## src/rtl/spi_state_machine.sv

```systemverilog
// Free-running SPI master (mode 0,0) for the MCP3202 ADC: start bit, config, 12-bit result.
// Latency: one frame = CS_SETUP + 34*SCK_HALF + 1 + CS_HIGH clk; o_DATA/DATA_VALID update in DONE.
// Backpressure: none; frames repeat back-to-back, DATA_VALID is a one-clk strobe that cannot be stalled.
module spi_state_machine #(
  parameter int SCK_HALF    = 88,
  parameter int INIT_CYCLES = 3000,
  parameter int CS_SETUP    = 44,
  parameter int CS_HIGH     = 88,
  parameter bit ODD_SIGN    = 1'b0
) (
  input  logic        clk,
  input  logic        rst_n,
  input  logic        MISO,
  output logic        MOSI,
  output logic        SCK,
  output logic [11:0] o_DATA,
  output logic        CS,
  output logic        DATA_VALID
);

  typedef enum logic [2:0] {
    INIT  = 3'd0,
    SETUP = 3'd1,
    SHIFT = 3'd2,
    DONE  = 3'd3,
    GAP   = 3'd4
  } state_t;

  localparam logic [15:0] INIT_LAST  = 16'(INIT_CYCLES - 1);
  localparam logic [15:0] SETUP_LAST = 16'(CS_SETUP - 1);
  localparam logic [15:0] HALF_LAST  = 16'(SCK_HALF - 1);
  localparam logic [15:0] GAP_LAST   = 16'(CS_HIGH - 1);

  // SCK cycle index 0..16; cycles 0..3 carry the command, 4 is the null bit, 5..16 are B11..B0.
  localparam logic [4:0] LAST_BIT  = 5'd16;
  localparam logic [4:0] FIRST_DAT = 5'd5;

  state_t      state;
  logic [15:0] cnt;
  logic [4:0]  bit_cnt;
  logic [11:0] shreg;

  // Command bit presented during SCK cycle idx: start, single-ended, channel select, MSB-first.
  function automatic logic cmd_bit(input logic [4:0] idx);
    logic b;
    b = 1'b0;
    case (idx)
      5'd0, 5'd1, 5'd3: b = 1'b1;
      5'd2:             b = ODD_SIGN;
      default:          b = 1'b0;
    endcase
    return b;
  endfunction

  // Frame sequencer: all pin outputs are registered so SCK/CS/MOSI never glitch.
  always_ff @(posedge clk or negedge rst_n) begin
    if (!rst_n) begin
      state      <= INIT;
      cnt        <= '0;
      bit_cnt    <= '0;
      shreg      <= '0;
      CS         <= 1'b1;
      SCK        <= 1'b0;
      MOSI       <= 1'b0;
      o_DATA     <= '0;
      DATA_VALID <= 1'b0;
    end else begin
      case (state)
        INIT: begin
          if (cnt == INIT_LAST) begin
            cnt   <= '0;
            CS    <= 1'b0;
            MOSI  <= cmd_bit(5'd0);
            state <= SETUP;
          end else begin
            cnt <= cnt + 16'd1;
          end
        end
        SETUP: begin
          if (cnt == SETUP_LAST) begin
            cnt     <= '0;
            bit_cnt <= '0;
            state   <= SHIFT;
          end else begin
            cnt <= cnt + 16'd1;
          end
        end
        SHIFT: begin
          if (cnt == HALF_LAST) begin
            cnt <= '0;
            if (!SCK) begin
              // Rising edge: MISO is only looked at inside the B11..B0 window.
              SCK <= 1'b1;
              if (bit_cnt >= FIRST_DAT) begin
                shreg <= {shreg[10:0], MISO};
              end
            end else begin
              // Falling edge: start of the next low phase, the only place MOSI moves.
              SCK <= 1'b0;
              if (bit_cnt == LAST_BIT) begin
                CS         <= 1'b1;
                MOSI       <= 1'b0;
                o_DATA     <= shreg;
                DATA_VALID <= 1'b1;
                state      <= DONE;
              end else begin
                bit_cnt <= bit_cnt + 5'd1;
                MOSI    <= cmd_bit(bit_cnt + 5'd1);
              end
            end
          end else begin
            cnt <= cnt + 16'd1;
          end
        end
        DONE: begin
          DATA_VALID <= 1'b0;
          cnt        <= '0;
          state      <= GAP;
        end
        GAP: begin
          if (cnt == GAP_LAST) begin
            cnt   <= '0;
            CS    <= 1'b0;
            MOSI  <= cmd_bit(5'd0);
            state <= SETUP;
          end else begin
            cnt <= cnt + 16'd1;
          end
        end
        default: begin
          state <= INIT;
          cnt   <= '0;
          CS    <= 1'b1;
          SCK   <= 1'b0;
          MOSI  <= 1'b0;
        end
      endcase
    end
  end

endmodule

```

## config.mk

```make
export PLATFORM = asap7
export DESIGN_NAME = spi_state_machine
export DESIGN_NICKNAME = d
export VERILOG_FILES = /design/src/rtl/spi_state_machine.sv
export SDC_FILE = /design/constraint.sdc
export NUM_CORES = 1
export LEC_CHECK = 0
export BUFFER_PORTS_ARGS = -buffer_cell BUFx3_ASAP7_75t_R
export CAP_MARGIN = 20
export CORE_UTILIZATION = 40
export CORNER = TC
export CTS_CLUSTER_DIAMETER = 25
export DETAILED_ROUTE_END_ITERATION = 6
export GPL_TIMING_DRIVEN = 0
export HOLD_SLACK_MARGIN = 6.0
export SYNTH_ARGS = -nofsm -noshare
export SYNTH_HDL_FRONTEND = slang
export SYNTH_SLANG_ARGS = --single-unit
export TNS_END_PERCENT = 50
```

## constraint.sdc

```tcl
# times in ps, capacitances in fF
create_clock -name clk -period 350 [get_ports clk]
set_input_delay 0 -clock clk [delete_from_list [all_inputs] [get_ports clk]]
set_output_delay 0 -clock clk [all_outputs]
set_load 2 [all_outputs]
```

## asap7_excerpts/config.mk

```make
# Some lines of asap7/config.mk
# The design's config.mk overrides what is set with ?=.
export DONT_USE_CELLS          = *x1p*_ASAP7* *xp*_ASAP7*
export DONT_USE_CELLS          += SDF* ICG*
export IO_PLACER_H             ?= M4
export IO_PLACER_V             ?= M5
export MIN_ROUTING_LAYER       ?= M2
export MIN_CLK_ROUTING_LAYER   ?= M4
export MAX_ROUTING_LAYER       ?= M7
```

## asap7_excerpts/tech.lef

```lef
# Some lines of asap7/lef/asap7_tech_1x_201209.lef
LAYER M1
  TYPE ROUTING ;
  DIRECTION VERTICAL ;
  PITCH 0.036 ;
  WIDTH 0.018 ;
END M1
LAYER M2
  TYPE ROUTING ;
  DIRECTION HORIZONTAL ;
  WIDTH 0.018 ;
  PITCH 0.045 0.036 ;
END M2
LAYER M3
  TYPE ROUTING ;
  DIRECTION VERTICAL ;
  PITCH 0.036 ;
  WIDTH 0.018 ;
END M3
LAYER M4
  TYPE ROUTING ;
  DIRECTION HORIZONTAL ;
  PITCH 0.048 ;
  WIDTH 0.024 ;
END M4
LAYER M5
  TYPE ROUTING ;
  DIRECTION VERTICAL ;
  PITCH 0.048 ;
  WIDTH 0.024 ;
END M5
LAYER M6
  TYPE ROUTING ;
  DIRECTION HORIZONTAL ;
  PITCH 0.064 ;
  WIDTH 0.032 ;
END M6
LAYER M7
  TYPE ROUTING ;
  DIRECTION VERTICAL ;
  PITCH 0.064 ;
  WIDTH 0.032 ;
  TYPE ROUTING ;
  DIRECTION VERTICAL ;
END M7
# Some lines of asap7/lef/asap7sc7p5t_28_R_1x_220121a.lef
SITE asap7sc7p5t
  CLASS CORE ;
  SIZE 0.054 BY 0.270 ;
END asap7sc7p5t
```

## asap7_excerpts/setRC.tcl

```tcl
# Some lines of asap7/setRC.tcl
# Resistance in kohm and capacitance in fF, per um of wire. Final timing uses extracted values instead.
set_layer_rc -layer M2 -resistance 4.62311E-02 -capacitance 1.84542E-01
set_layer_rc -layer M3 -resistance 3.63251E-02 -capacitance 1.53955E-01
set_layer_rc -layer M4 -resistance 2.03083E-02 -capacitance 1.89434E-01
set_layer_rc -layer M5 -resistance 1.93005E-02 -capacitance 1.71593E-01
set_layer_rc -layer M6 -resistance 1.18619E-02 -capacitance 1.76146E-01
set_layer_rc -layer M7 -resistance 1.25311E-02 -capacitance 1.47030E-01
set_wire_rc -signal -resistance 3.23151E-02 -capacitance 1.73323E-01
set_wire_rc -clock -resistance 5.13971E-02 -capacitance 1.44549E-01
```

## asap7_excerpts/cells.lib

```liberty
/* Parts of the Liberty data used for synthesis and timing (excerpt, values as in the source). It
   holds, for a selection of cell families, the type with the most instances after synthesis of run
   1. It also covers part of the worst setup path after layout of run 1. Some of that path's arcs
   have their delay table, in full. Where several tables fit an arc's edges, the slowest sets its
   delay; tables that set no delay on this path are left out. Units and nominal conditions, the same
   in each file, are given once. Everything else is left out. */
/* asap7/lib/NLDM/asap7sc7p5t_INVBUF_RVT_TT_nldm_220122.lib.gz */
library (asap7sc7p5t_INVBUF_RVT_TT_nldm_211120) {
  delay_model : table_lookup;
  capacitive_load_unit (1,ff);
  leakage_power_unit : "1pW";
  time_unit : "1ps";
  voltage_unit : "1V";
  input_threshold_pct_fall : 50;
  input_threshold_pct_rise : 50;
  nom_temperature : 25;
  nom_voltage : 0.7;
  output_threshold_pct_fall : 50;
  output_threshold_pct_rise : 50;
  slew_lower_threshold_pct_fall : 10;
  slew_lower_threshold_pct_rise : 10;
  slew_upper_threshold_pct_fall : 90;
  slew_upper_threshold_pct_rise : 90;
  operating_conditions (PVT_0P7V_25C) {
    process : 1;
    temperature : 25;
    voltage : 0.7;
  }
  cell (INVx1_ASAP7_75t_R) {
    area : 0.04374;
    leakage_power () {
      value : 51.1588;
    }
    pin (Y) {
      direction : output;
      function : "!A";
      max_capacitance : 46.08;
    }
    pin (A) {
      direction : input;
      capacitance : 0.619928;
    }
  }
}
/* asap7/lib/NLDM/asap7sc7p5t_SEQ_RVT_TT_nldm_220123.lib */
library (asap7sc7p5t_SEQ_RVT_TT_nldm_220123) {
  lu_table_template (delay_template_7x7) {
    variable_1 : input_net_transition;
    variable_2 : total_output_net_capacitance;
  }
  cell (DFFASRHQNx1_ASAP7_75t_R) {
    area : 0.37908;
    leakage_power () {
      value : 288.555;
    }
    pin (QN) {
      direction : output;
      function : "IQN";
      max_capacitance : 46.08;
      timing () {
        related_pin : "CLK";
        timing_sense : non_unate;
        timing_type : rising_edge;
        cell_fall (delay_template_7x7) {
          index_1 ("5, 10, 20, 40, 80, 160, 320");
          index_2 ("0.72, 1.44, 2.88, 5.76, 11.52, 23.04, 46.08");
          values ( \
            "52.3163, 58.133, 67.2161, 80.6453, 102.26, 141.037, 216.121", \
            "54.0278, 59.8579, 68.9454, 82.3745, 103.994, 142.767, 217.848", \
            "57.3852, 63.2169, 72.3062, 85.7377, 107.359, 146.133, 221.215", \
            "63.0432, 68.8819, 77.9739, 91.4094, 113.046, 151.79, 226.828", \
            "71.2421, 77.1001, 86.1947, 99.6339, 121.274, 160.028, 235.072", \
            "82.509, 88.3227, 97.4044, 110.844, 132.466, 171.227, 246.26", \
            "97.6352, 103.419, 112.47, 125.896, 147.549, 186.348, 261.403" \
          );
        }
      }
    }
    pin (CLK) {
      direction : input;
      capacitance : 0.462899;
    }
    pin (D) {
      direction : input;
      capacitance : 0.561679;
    }
    pin (RESETN) {
      direction : input;
      capacitance : 0.73979;
    }
    pin (SETN) {
      direction : input;
      capacitance : 1.07945;
    }
    ff (IQN,IQNN) {
      clear : "!SETN";
      clocked_on : "CLK";
      next_state : "!D";
      preset : "!RESETN";
    }
  }
}
/* asap7/lib/NLDM/asap7sc7p5t_SIMPLE_RVT_TT_nldm_211120.lib.gz */
library (asap7sc7p5t_SIMPLE_RVT_TT_nldm_211120) {
  lu_table_template (delay_template_7x7_x1) {
    variable_1 : input_net_transition;
    variable_2 : total_output_net_capacitance;
  }
  cell (AND3x1_ASAP7_75t_R) {
    area : 0.08748;
    leakage_power () {
      value : 100.76;
    }
    pin (Y) {
      direction : output;
      function : "(A * B * C)";
      max_capacitance : 46.08;
    }
    pin (A) {
      direction : input;
      capacitance : 0.589755;
    }
    pin (B) {
      direction : input;
      capacitance : 0.553015;
    }
    pin (C) {
      direction : input;
      capacitance : 0.55229;
    }
  }
  cell (NAND2x1_ASAP7_75t_R) {
    area : 0.08748;
    leakage_power () {
      value : 91.2355;
    }
    pin (Y) {
      direction : output;
      function : "(!A) + (!B)";
      max_capacitance : 46.08;
    }
    pin (A) {
      direction : input;
      capacitance : 0.990183;
    }
    pin (B) {
      direction : input;
      capacitance : 0.990331;
    }
  }
  cell (OR3x2_ASAP7_75t_R) {
    area : 0.10206;
    pin (Y) {
      direction : output;
      function : "(A) + (B) + (C)";
      max_capacitance : 92.16;
      timing () {
        related_pin : "A";
        timing_sense : positive_unate;
        timing_type : combinational;
        cell_fall (delay_template_7x7_x1) {
          index_1 ("5, 10, 20, 40, 80, 160, 320");
          index_2 ("1.44, 2.88, 5.76, 11.52, 23.04, 46.08, 92.16");
          values ( \
            "32.7039, 36.8597, 43.4766, 54.4898, 74.2525, 112.086, 187.126", \
            "33.7631, 37.9103, 44.5326, 55.5677, 75.3461, 113.181, 188.191", \
            "36.3587, 40.5017, 47.1283, 58.1856, 77.9579, 115.821, 190.845", \
            "42.4764, 46.6006, 53.2146, 64.2504, 84.0302, 121.874, 196.896", \
            "52.5045, 56.7362, 63.5344, 74.794, 94.5942, 132.389, 207.349", \
            "66.9713, 71.4375, 78.422, 89.8172, 109.93, 147.933, 222.669", \
            "87.2224, 92.1889, 99.6189, 111.441, 131.646, 169.746, 245.161" \
          );
        }
      }
    }
    pin (A) {
      direction : input;
      capacitance : 0.59146;
    }
    pin (B) {
      direction : input;
      capacitance : 0.551112;
    }
    pin (C) {
      direction : input;
      capacitance : 0.58047;
    }
  }
  cell (XOR2x2_ASAP7_75t_R) {
    area : 0.16038;
    pin (Y) {
      direction : output;
      function : "(A * !B) + (!A * B)";
      max_capacitance : 92.16;
      timing () {
        related_pin : "A";
        timing_sense : negative_unate;
        timing_type : combinational;
        when : "B";
        cell_rise (delay_template_7x7_x1) {
          index_1 ("5, 10, 20, 40, 80, 160, 320");
          index_2 ("1.44, 2.88, 5.76, 11.52, 23.04, 46.08, 92.16");
          values ( \
            "32.1664, 35.9781, 42.4961, 54.3811, 77.389, 123.055, 214.219", \
            "33.7981, 37.603, 44.1245, 56.008, 79.0165, 124.686, 215.851", \
            "37.0541, 40.8184, 47.3287, 59.2474, 82.2672, 127.932, 219.091", \
            "42.2355, 46.0374, 52.5525, 64.4496, 87.4534, 133.127, 224.293", \
            "49.7168, 53.4988, 60.0022, 71.8853, 94.9062, 140.581, 231.742", \
            "60.4818, 64.2792, 70.7983, 82.6947, 105.759, 151.316, 242.581", \
            "75.8531, 79.6903, 86.2592, 98.2232, 121.258, 166.924, 257.978" \
          );
        }
      }
    }
    pin (A) {
      direction : input;
      capacitance : 0.920837;
    }
    pin (B) {
      direction : input;
      capacitance : 0.972031;
    }
  }
}
```

### After elaboration in Yosys (flattened, before gate mapping)

Index checks and enable logic that the tools add are counted.

* add/sub/neg operators: 2
* order comparisons: 1
* equal/unequal tests: 17
* mux-type cells: 33
* bitwise operators: 3
* reduce and logical (&&, ||, !) cells: 16

Operators by type and width (number)
* 16-bit 2-to-1 mux: 3
* 16-bit case mux with 3 select lines: 1
* 5-bit 2-to-1 mux: 4
* 3-bit 2-to-1 mux: 6
* 16-bit by 1-bit adder with 16-bit output (second input constant): 1
* 16-bit by 12-bit equality test with 1-bit output (second input constant): 1
* 16-bit by 6-bit equality test with 1-bit output (second input constant): 1
* 16-bit by 7-bit equality test with 1-bit output (second input constant): 1
* 3-bit case mux with 5 select lines: 1
* 2-bit inequality test (second input constant): 7
* 1-bit 2-to-1 mux: 13
* 4-bit AND reduction: 3
* 6-bit AND reduction: 2
* 5-bit case mux with 2 select lines: 1
* 5-bit AND reduction: 2
* 1-bit case mux with 4 select lines: 2
* 3-bit by 2-bit equality test with 1-bit output (second input constant): 2
* 5-bit by 1-bit adder with 5-bit output (second input constant): 1
* 5-bit by 1-bit equality test with 1-bit output (second input constant): 1
* 5-bit by 2-bit equality test with 1-bit output (second input constant): 1
* 5-bit equality test (second input constant): 1
* 5-bit by 3-bit >= comparator with 1-bit output (second input constant): 1
* 5-bit logical NOT: 1
* 1-bit case mux with 2 select lines: 2
* other kinds (9): 13

* register bits: 52
* input bits: 3
* word-level logic and storage cells: 81

### Depth between registers and ports, before layout

Gate-level depths: netlist of run 1.

* depth after elaboration: 8
* depth in mapped cells: 9

### Worst setup path before layout of run 1

OpenSTA, ideal clock, no wires.

* path type: reg2reg
* start: reg cnt[1]
* end: reg cnt[14]
* setup time: 18.8 ps
* arrival: 357.6 ps
* data required time: 331.2 ps
* slack: -26.4 ps
* cell stages (with the launch flop): 8
* path buffers: 1
* period minus slack after synthesis: 376.4 ps
* path through: DFFASRHQNx1 BUFx4f OR5x1 OR4x1 OR3x1 OR5x1 XOR2x2 AND2x2

* cells in the longest elaborated chain, start to end: 3
* elaborated cells on any way between the ends: 8
* those cells by class: 1 x add/sub; 3 x eq/ne; 4 x mux

RTL lines
* from (decl): RTL line 39 `logic [15:0] cnt;`
* from (signal assigned): RTL line 76 `cnt <= cnt + 16'd1;`
* from (signal assigned): RTL line 85 `cnt <= cnt + 16'd1;`
* from (signal assigned): RTL line 112 `cnt <= cnt + 16'd1;`
* 16-bit by 1-bit adder with 16-bit output, or another cell as far along
* 16-bit 2-to-1 mux, on equally long branches
* 16-bit case mux with 3 select lines (*): RTL line 68 `case (state)`

Mark *: on every way between the ends. The rest lies on a longest branch, timed or not.
A chain may end at the register's enable or synchronous reset.

### Worst setup path in the final report of run 1

Ends and elaborated chain as after synthesis.

### Use of the excerpt's cells after synthesis of run 1

Instances and area
* DFFASRHQNx1: number 52, area 19.712 um2
* INVx1: number 31, area 1.356 um2
* NAND2x1: number 30, area 2.624 um2
* AND3x1: number 23, area 2.012 um2
* XOR2x2: number 2, area 0.321 um2
* other types (23): number 139, area 13.851 um2
* all cells: number 277, area 39.876 um2

### Worst setup path after layout of run 1, arc by arc

Extracted parasitics: loads include the wires, and delays are computed at the effective capacitance, not at the whole load.

* path type: reg2reg
* clock arrival at the launching flip-flop: 60.9 ps

Arc by arc
* DFFASRHQNx1: arc CLK to QN, transitions rise to fall, wire delay to the input 0.0 ps, input transition 53.8 ps, fanout 1, output load 1.25 fF, cell delay 70.1 ps, arrival at the output 131.0 ps
* BUFx6f: arc A to Y, transitions fall to fall, wire delay to the input 0.1 ps, input transition 25.8 ps, fanout 3, output load 3.03 fF, cell delay 23.0 ps, arrival at the output 154.2 ps
* OR5x1: arc E to Y, transitions fall to fall, wire delay to the input 0.2 ps, input transition 8.6 ps, fanout 2, output load 1.78 fF, cell delay 52.4 ps, arrival at the output 206.8 ps
* OR4x1: arc A to Y, transitions fall to fall, wire delay to the input 0.2 ps, input transition 24.5 ps, fanout 2, output load 1.57 fF, cell delay 40.8 ps, arrival at the output 247.8 ps
* OR3x2: arc A to Y, transitions fall to fall, wire delay to the input 0.2 ps, input transition 20.8 ps, fanout 6, output load 4.24 fF, cell delay 43.7 ps, arrival at the output 291.7 ps
* OR5x1: arc B to Y, transitions fall to fall, wire delay to the input 0.5 ps, input transition 25.7 ps, fanout 4, output load 3.25 fF, cell delay 57.9 ps, arrival at the output 350.0 ps
* XOR2x2: arc A to Y, transitions fall to rise, wire delay to the input 0.3 ps, input transition 35.3 ps, fanout 1, output load 0.69 fF, cell delay 39.0 ps, arrival at the output 389.3 ps
* AND2x2: arc B to Y, transitions rise to rise, wire delay to the input 0.1 ps, input transition 9.6 ps, fanout 1, output load 0.68 fF, cell delay 19.0 ps, arrival at the output 408.4 ps

* arrival: 408.5 ps
* data required time: 402.5 ps
* slack: -6.0 ps

==> results.json, run 1 <==
{
  "hpwl_um": 487.6,
  "clk_path_buf_depth": 2,
  "crit_type": "register to register",
  "wl_m2_um": 287,
  "m2_usage_pct": 14.28,
  "end_kind": "register",
  "synthTopCellsByArea": "DFFASRHQNx1, NAND2x1, AND3x1",
  "layout_common_cells": "DFFASRHQNx1, TIEHIx1, BUFx3, INVx1, NAND2x1",
  "grt_usage_pct": 5.919,
  "dieArea_sq_um": 143.6,
  "dr_wl_m3_um": 350,
  "fmax_mhz": 2809,
  "route.final.wire_length_um": 689,
  "diodes": 0,
  "worstPathRequired_ps": 402,
  "r2r-end": "cnt[14]",
  "synth.distinct_cells": 28,
  "cpMostUsedCell": "OR5x1",
  "yosys.area.top_type": "DFFASRHQNx1",
  "period_minus_slack_ps": 356.0,
  "avgViaCountPerCell": 6.151,
  "drtPass1Iterations": 3,
  "syn2layout_area_growth_pct": 21.54,
  "crit_fanout": 6,
  "avgSynthCellArea_sq_um": 0.1440,
  "critPathSlowestCell": "DFFASRHQNx1",
  "fin_util_pct": 50.18,
  "busiest_layer": "M2",
  "rows": 36,
  "max_stage_delay_ps": 70,
  "drc": 0,
  "drtIter0Drc": 50,
  "hold_viol": 0,
  "antenna_left": 0,
  "routabilityCongestion": 0.5143,
  "status": "finished with violations",
  "post_drt_wl_per_cell_um": 1.548,
  "clk_pin_slew_ps": 54,
  "buffer_ports.inserted": 18,
  "ys_seq_area_share_pct": 49.43,
  "grt_pass1_vias": 2518,
  "setup_viol": 1,
  "r2r_slack_ps": -6,
  "finalClockSkew_ps": 7.772,
  "vias": 2737,
  "ir_worst_vdd_uv": 1610,
  "power_density_nw_per_um2": 3935,
  "root_buffer": "BUFx2",
  "start_util_pct": 41.29,
  "nets": 375,
  "finalSetupTns_ps": -6.005,
  "layout_setup_ws_ps": -6.005,
  "rsz0062_at_grt": "true",
  "violations": "setup timing",
  "ys_ff_latch": 52,
  "syn-cell-area_sq_um": 39.88,
  "boundaryPins": 19,
  "min_path_type": "input pin to asynchronous set/reset pin",
  "crit_chain": "BUFx6f, OR5x1, OR4x1, OR3x2, OR5x1, XOR2x2, AND2x2",
  "grt-ovfl-total": 0,
  "synth_top_area_share_pct": 49.43,
  "die_y_um": 11.98,
  "grtUsagem3_pct": 11.97,
  "clock-sinks": 52,
  "worstReg2RegStart": "cnt[1]",
  "rr_worst_depth": 7,
  "yosysWarnings": 1,
  "p_leak_uw": 0.04124,
  "cts_tree": "done",
  "drv_slew": 0,
  "dieWidth_um": 11.98,
  "netlist_instances": 277,
  "slew_headroom_pct": 27.94,
  "cp.arrival_ps": 408,
  "worst_pin_slew_ps": 230.6,
  "grt_first_pass_wirelength_um": 1155,
  "htree_levels": 2,
  "cp-start-kind": "register",
  "fin_crit_sh_pct": 101.7,
  "cts_made_buffers": 5,
  "grt_max_degree": 53,
  "gr-usage-m4_pct": 1.303,
  "drive_above_1_share_pct": 28.69,
  "clk_latency_ps": 61,
  "wl_m4_um": 38,
  "max_cap_violations": 0,
  "core_sq_um": 96.58
}
## worst max-delay path, delay by kind of cell, from the launching register on
| family | cells | cell delay (ps) |
|---|---|---|
| flops | 1 | 70 |
| xor+xnor | 1 | 39 |
| simple gates | 5 | 214 |
| buf+inv | 1 | 23 |
## synth_stat cells
master	n
OR5x1	3
NAND2x1	30
NOR3x1	2
NOR2x1	7
OR3x1	13
OA21x2	18
BUFx2	10
TIEHIx1	1
AND4x1	10
AND2x2	21
DFFASRHQNx1	52
OAI21x1	7
OA211x2	1
AO32x1	2
AND5x1	5
NAND3x1	1
XOR2x2	2
INVx1	31
AOI221x1	1
AND3x1	23
OR2x2	4
AND3x2	1
AO21x1	12
AO22x1	2
XNOR2x2	1
BUFx4f	1
OR4x1	4
AOI21x1	12
## stage by stage
step | instances | setup WS, ps | power [uW] | instance area [sq um] | hold WS, ps
final | 445 | -6.005 | 190.7 | 48.46 | 5.238
after global placement | 418 | -34.26 | 108.3 | 45.80 | 25.77
after global routing | 445 | -11.84 | 197.2 | 48.46 | 11.45
after floorplan | 328 | -16.58 | 104.4 | 42.12 | -26.67
after CTS | 439 | -6.758 | 191.6 | 47.79 | 9.927
after detailed placement | 418 | -34.23 | 108.3 | 45.80 | 26.27
## worst max-delay path by stage
stage | slack, ps | depth (start not counted) | endpoint | startpoint
after floorplan | -17 | 7 | cnt[14] | cnt[0]
after global placement | -34 | 7 | cnt[14] | cnt[0]
after detailed placement | -34 | 6 | cnt[14] | cnt[2]
after CTS | -7 | 7 | cnt[14] | cnt[1]
after global routing | -12 | 7 | cnt[14] | cnt[1]
final | -6 | 7 | cnt[14] | cnt[1]
## state kept, by name, summed over array words and instances (netlist names)
| register | count |
|---|---|
| DATA_VALID | 1 |
| state | 3 |
| shreg | 12 |
| bit_cnt | 5 |
| cnt | 16 |
| SCK | 1 |
| o_DATA | 12 |
| MOSI | 1 |
| CS | 1 |
## area by class of cell
cell class	instances	area (sq um)
Tie cell	52	2.274
Multi-Input combinational cell	182	18.08
Buffer	11	0.9040
Clock inverter	3	0.5249
Tap cell	72	2.100
Fill cell	530	48.11
Clock buffer	5	0.3645
Inverter	31	1.356
Sequential cell	52	19.71
Timing Repair Buffer	37	3.149
## metal layers
layer	share of wire, %	vias to the layer above
M1	-	1080
M2	42	1534
M3	51	108
M4	5.5	15
M5	1.9	0
M6	0	0
M7	0	-
## cell families after synthesis
group | after synthesis | share of synthesized area [%]
compound gates | 55 | 14.84
simple gates | 124 | 28.88
flops | 52 | 49.43
xor+xnor | 3 | 1.207
buf+inv | 42 | 5.521
other cells | 1 | 0.1097
## report_power, final
part           total (uW)  internal (uW)  switching (uW)
clock network        85.3           21.2            64.1
registers            96.4           96.4               0
logic                8.98           1.28            7.66
total                 191            119            71.8
## timing repair
item	CTS	global route
hold buffers	6	0
endpoints found under the hold margin	53	0
setup buffers	7	6
pin swaps	4	3
resized for setup	3	2
setup endpoints to repair	11	19
Power figures use the tool's default switching activity.
==> run 2: changes to the inputs <==
--- a/config.mk
+++ b/config.mk
@@ -5,6 +5,7 @@
 export SDC_FILE = /design/constraint.sdc
 export NUM_CORES = 1
 export LEC_CHECK = 0
+export ABC_AREA = 1
 export BUFFER_PORTS_ARGS = -buffer_cell BUFx3_ASAP7_75t_R
 export CAP_MARGIN = 20
 export CORE_UTILIZATION = 40
==> run 2 against run 1 <==
  * The flow now finishes without violations
  * Cell count rose by 15%
  * Die area rose by 16%
  * Combinational power barely moved
  * Sequential power rose by 2%
  * Hold slack improved by 8.4 ps
==> results.json, run 2 <==
{
  "status": "finished, final reports clean",
  "htree_levels": 2,
  "root_buffer": "BUFx4",
  "clk_path_buf_depth": 2,
  "avgViaCountPerCell": 5.669,
  "route.final.wire_length_um": 730,
  "synth.distinct_cells": 29,
  "syn2layout_area_growth_pct": 15.43,
  "p_clk_share_pct": 46.2,
  "cts_resized": 0,
  "drive_above_1_share_pct": 17.55,
  "p_leak_uw": 0.04675,
  "dieArea_sq_um": 166.7,
  "postPlaceCellArea_sq_um": 53.77,
  "diodes": 0,
  "yosys.area.top_type": "DFFASRHQNx1",
  "cp.arrival_ps": 368,
  "setup_viol": 0,
  "layout.cells.most_common": "NAND2x1",
  "cts_tree": "done",
  "ys_seq_area_share_pct": 41.38,
  "worst_pin_slew_ps": 230.4,
  "largest-register": "cnt",
  "grt_max_degree": 53,
  "grt_pass1_vias": 2785,
  "worstPathRequired_ps": 393,
  "ys_ff_latch": 52,
  "period_minus_slack_ps": 325.2,
  "drtIter0Drc": 29,
  "power_density_nw_per_um2": 3614,
  "layout_common_cells": "NAND2x1, INVx1, DFFASRHQNx1, TIEHIx1, OAI21x1",
  "finalPower_uw": 198.7,
  "comb_power_share_pct": 4.5,
  "fin_crit_sh_pct": 92.92,
  "syn-cell-area_sq_um": 47.63,
  "intPower_uw": 131.4,
  "post_drt_wl_per_cell_um": 1.423,
  "grt_usage_pct": 5.768,
  "avgSynthCellArea_sq_um": 0.1361,
  "drc": 0,
  "cpMostUsedCell": "NOR2x1",
  "cts_made_buffers": 5,
  "crit_chain": "INVx2, NOR2x1, NAND2x1, NOR2x1, AOI21x1, NOR2x2, NAND2x2, BUFx6f, AND3x4",
  "boundaryPins": 19,
  "finalClockSkew_ps": 4.885,
  "swShare_pct": 33.86,
  "max_cap_violations": 0,
  "biggestRegsByFlops": "cnt (16), o_DATA (12), shreg (12)",
  "rows": 40,
  "hpwl_um": 546.1,
  "drtPass1Iterations": 2,
  "synthTopCellsByArea": "DFFASRHQNx1, NAND2x1, OAI21x1",
  "netlist_instances": 350,
  "fmax_mhz": 3075,
  "synth-main-ff-cell": "DFFASRHQNx1",
  "antenna_left": 0,
  "drv_slew": 0,
  "cp-start-kind": "register",
  "crit_type": "register to register",
  "sequentialPowerShare_pct": 49.3,
  "clk_latency_ps": 60,
  "fillers": 628,
  "synth_most_common_cell": "NAND2x1",
  "fin_util_pct": 46.90,
  "core_sq_um": 117.2,
  "buffer_ports.inserted": 18,
  "clk_pin_slew_ps": 30,
  "die_y_um": 12.91,
  "grt-ovfl-total": 0,
  "hold_viol": 0,
  "ir_worst_vdd_uv": 1673,
  "clock-sinks": 52,
  "synth_top_area_share_pct": 41.38,
  "start_util_pct": 40.63,
  "yosysWarnings": 1,
  "largest_register_ffs": 16,
  "finalSetupTns_ps": 0,
  "end_kind": "register",
  "netlist_top_cells_count": "NAND2x1, INVx1, DFFASRHQNx1",
  "routabilityCongestion": 0.5284,
  "vias": 2908,
  "nets": 435,
  "critPathSlowestCell": "DFFASRHQNx1",
  "synth-async-reset-ratio_pct": 100.0,
  "dieWidth_um": 12.91,
  "slew_headroom_pct": 28.00,
  "grt_first_pass_wirelength_um": 1269,
  "max_stage_delay_ps": 87,
  "p_switching_uw": 67.28,
  "crit_fanout": 10,
  "rsz0062_at_grt": "false",
  "min_path_type": "input pin to asynchronous set/reset pin",
  "final_area_sq_um": 54.98
}
==> run 2: cell count changes after synthesis, moves of 9 or more <==
| cell | before | now |
|---|---|---|
| OA21x2 | 18 | 2 |
| OAI21x1 | 7 | 46 |
| NAND2x1 | 30 | 79 |
| OR3x1 | 13 | 4 |
| AND3x1 | 23 | 10 |
| BUFx2 | 10 | 0 |
| NOR2x1 | 7 | 30 |
| AND4x1 | 10 | 0 |
| AND2x2 | 21 | 8 |
| INVx1 | 31 | 61 |
==> run 2: cell type report <==
class / instances / area (sq um) / area share (%)
inverter: 64 / 2.858 / 5.198
sequential: 52 / 19.71 / 35.85
clock buffer: 6 / 0.5832 / 1.061
tie: 52 / 2.274 / 4.137
clock inverter: 2 / 0.1895 / 0.3447
buffer: 12 / 1.808 / 3.288
timing repair buffer: 24 / 2.012 / 3.660
tap: 80 / 2.333 / 4.243
multi-input combinational: 221 / 23.21 / 42.22
==> run 2: stage by stage <==
step           std cells  setup WS, ps  hold WS, ps
2_1_floorplan        401         59.22       -26.67
3_3_place_gp         499         36.10        21.50
3_5_place_dp         499         35.49        21.70
4_1_cts              513         28.32        15.98
5_1_grt              513         13.29        19.78
6_report             513         24.78        13.62
==> run 2: worst max-delay path: cells and delay by family (launching register included) <==
kind | cells | cell delay, ps
buf+inv | 2 | 49
flops | 1 | 87
simple gates | 6 | 129
compound gates | 1 | 38
==> run 2: final timing paths <==
path,end,from,cells after the start,slack [ps]
min,SCK,rst_n,3,14
max in group asynchronous,CS,rst_n,3,249
max reg2reg,cnt[12],cnt[3],9,25
min in group clk,shreg[0],MISO,7,19
min reg2reg,o_DATA[11],shreg[11],1,55
max,cnt[12],cnt[3],9,25
==> run 2: metal layers <==
layer / share of wire, % / vias to the layer above / track usage [%] / routed length (um)
M7: 0 / - / 0 / 0
M6: 0 / 0 / 0 / 0
M5: 2.6 / 0 / 1.739 / 19
M4: 5.6 / 19 / 1.443 / 41
M3: 50 / 83 / 11.87 / 366
M2: 42 / 1626 / 13.13 / 303
M1: - / 1180 / - / -
==> run 2: logic make-up after synthesis <==
| group | Yosys count | synth area share (%) |
|---|---|---|
| simple gates | 158 | 33.43 |
| buf+inv | 76 | 9.795 |
| compound gates | 61 | 14.63 |
| flops | 52 | 41.38 |
| xor+xnor | 2 | 0.6734 |
| other cells | 1 | 0.09183 |
==> run 2: power groups by stage <==
| stage | logic (uW) | clock network, uW | registers (uW) |
|---|---|---|---|
| after detailed placement | 8.03 | 0 | 102 |
| after global placement | 8.03 | 0 | 102 |
| after CTS | 8.95 | 94.9 | 98.0 |
| after floorplan | 4.05 | 0 | 102 |
| final | 8.98 | 91.7 | 98.0 |
| after global routing | 10.0 | 99.8 | 97.9 |
==> run 2: what timing repair did <==
item	CTS	global route
setup endpoints to repair	0	0
setup buffers	0	0
hold endpoints to repair	53	0
hold buffers	6	0
==> run 3: changes to the inputs <==
--- a/config.mk
+++ b/config.mk
@@ -8,9 +8,11 @@
 export ABC_AREA = 1
 export BUFFER_PORTS_ARGS = -buffer_cell BUFx3_ASAP7_75t_R
 export CAP_MARGIN = 20
+export CORE_MARGIN = 1.2
 export CORE_UTILIZATION = 40
 export CORNER = TC
 export CTS_CLUSTER_DIAMETER = 25
+export CTS_CLUSTER_SIZE = 8
 export DETAILED_ROUTE_END_ITERATION = 6
 export GPL_TIMING_DRIVEN = 0
 export HOLD_SLACK_MARGIN = 6.0
==> run 3 against run 2 <==
  * Setup slack improved by 6.3 ps
  * Count of clock-buffer cells in the layout unchanged
  * Core utilization increased by 1.5 points
  * Sequential power about the same
  * Critical path depth unchanged
  * Clock power increased by 1%
  * Via count increased by 0.55%
  * Total power increased by 1.0%
  * Critical endpoint is now cnt[10]
==> results.json, run 3 (synthesis gave the netlist of run 2 again) <==
{
  "status": "finished, final reports clean",
  "core_sq_um": 114.3,
  "buffer_ports.inserted": 18,
  "start_util_pct": 41.68,
  "drc": 0,
  "end_kind": "register",
  "routabilityCongestion": 0.5082,
  "grt_max_degree": 52,
  "clk_latency_ps": 61,
  "cp.arrival_ps": 363,
  "p_clk_share_pct": 46.2,
  "grt_pass1_vias": 2788,
  "period_minus_slack_ps": 318.9,
  "crit_fanout": 10,
  "rows": 39,
  "swShare_pct": 34.19,
  "grt_usage_pct": 5.482,
  "drv_slew": 0,
  "grt-ovfl-total": 0,
  "drtIter0Drc": 59,
  "route.final.wire_length_um": 747,
  "cts_tree": "done",
  "root_buffer": "BUFx4",
  "layout_setup_ws_ps": 31.11,
  "drtPass1Iterations": 3,
  "finalClockSkew_ps": 5.256,
  "comb_power_share_pct": 5.0,
  "post_drt_wl_per_cell_um": 1.448,
  "clk_path_buf_depth": 2,
  "htree_levels": 2,
  "worst_pin_slew_ps": 226.4,
  "antenna_left": 0,
  "layout.cells.most_common": "NAND2x1",
  "p_leak_uw": 0.04710,
  "grt_first_pass_wirelength_um": 1296,
  "hold_viol": 0,
  "dieArea_sq_um": 177.2,
  "setup_viol": 0,
  "fmax_mhz": 3136,
  "cts_resized": 0,
  "avgViaCountPerCell": 5.667,
  "die_y_um": 13.31,
  "max_cap_violations": 0,
  "p_switching_uw": 68.63,
  "dieWidth_um": 13.31,
  "clk_pin_slew_ps": 32,
  "boundaryPins": 19,
  "min_path_type": "input pin to register",
  "cp-start-kind": "register",
  "ir_worst_vdd_uv": 2033,
  "rsz0062_at_grt": "false",
  "diodes": 0,
  "power_density_nw_per_um2": 3631,
  "vias": 2924,
  "worstPathRequired_ps": 394,
  "hpwl_um": 543.8,
  "finalSetupTns_ps": 0,
  "largest_register_ffs": 16,
  "nets": 440,
  "pre_cts_slack_ps": 36.17,
  "syn2layout_area_growth_pct": 16.07,
  "intPower_uw": 132.1,
  "cts_made_buffers": 5,
  "clock-sinks": 52,
  "crit_type": "register to register",
  "slew_headroom_pct": 29.25,
  "fin_crit_sh_pct": 91.11,
  "largest-register": "cnt",
  "sequentialPowerShare_pct": 48.8,
  "biggestRegsByFlops": "cnt (16), o_DATA (12), shreg (12)",
  "layout_common_cells": "NAND2x1, INVx1, DFFASRHQNx1, TIEHIx1, OAI21x1",
  "drive_above_1_share_pct": 18.49
}
## run 3: routing by layer
layer  part of all wire (%)  wire (um)  GRT usage [%]  up-vias
M1                        -          -              -     1190
M2                       43        319          12.64     1637
M3                       50        373          11.10       78
M4                      4.6         34          1.331       19
M5                      2.7         20          1.666        0
M6                        0          0              0        0
M7                        0          0              0        -
## run 3: cell type report
class                   instances  area, sq um
plain buffers                  12        1.808
clock buffers                   6       0.5832
clock inverters                 2       0.1895
fillers                       599        59.01
inverters                      64        2.858
multi-input cells             221        23.21
flip-flops and latches         52        19.71
well taps                      78        2.274
tie cells                      52        2.274
repair buffers                 29        2.377
## run 3: timing repair
item	4_1_cts	5_1_grt
setup buffers	0	0
hold buffers	11	0
endpoints found under the hold margin	53	0
## run 3: final timing paths
path | start | end | slack (ps) | cells after the start
min | MISO | shreg[0] | 18 | 7
min reg2reg | shreg[11] | o_DATA[11] | 50 | 1
max in group asynchronous | rst_n | cnt[7] | 225 | 7
max reg2reg | cnt[3] | cnt[10] | 31 | 9
max | cnt[3] | cnt[10] | 31 | 9
min in group asynchronous | rst_n | CS | 20 | 7
## run 3: critical path: stages, from the launching register on
cell and delay (ps):
DFFASRHQNx1 86, INVx2 20, NOR2x1 14, NAND2x1 16
NOR2x1 23, AOI21x1 36, NOR2x2 23, NAND2x2 24
BUFx6f 29, AND3x4 28
## run 3: power groups by stage
stage / sequential, uW / combinational, uW / clock [uW]
floorplan: 102 / 4.05 / 0
global placement: 102 / 8.02 / 0
detailed placement: 102 / 8.10 / 0
CTS: 98.0 / 10.0 / 95.7
global route: 97.9 / 11.1 / 100
finish: 98.0 / 9.99 / 92.8
## run 3: through the flow
step	std cells	instance area (sq um)	utilization (%)	hold slack [ps]	total power (uW)
finish	516	55.29	48.37	17.56	200.7
global route	516	55.29	48.37	16.97	209.2
CTS	516	55.29	48.37	14.55	203.6
detailed placement	497	53.71	47.00	21.35	109.7
global placement	497	53.71	47.00	20.91	109.6
floorplan	401	49.86	-	-26.67	105.6
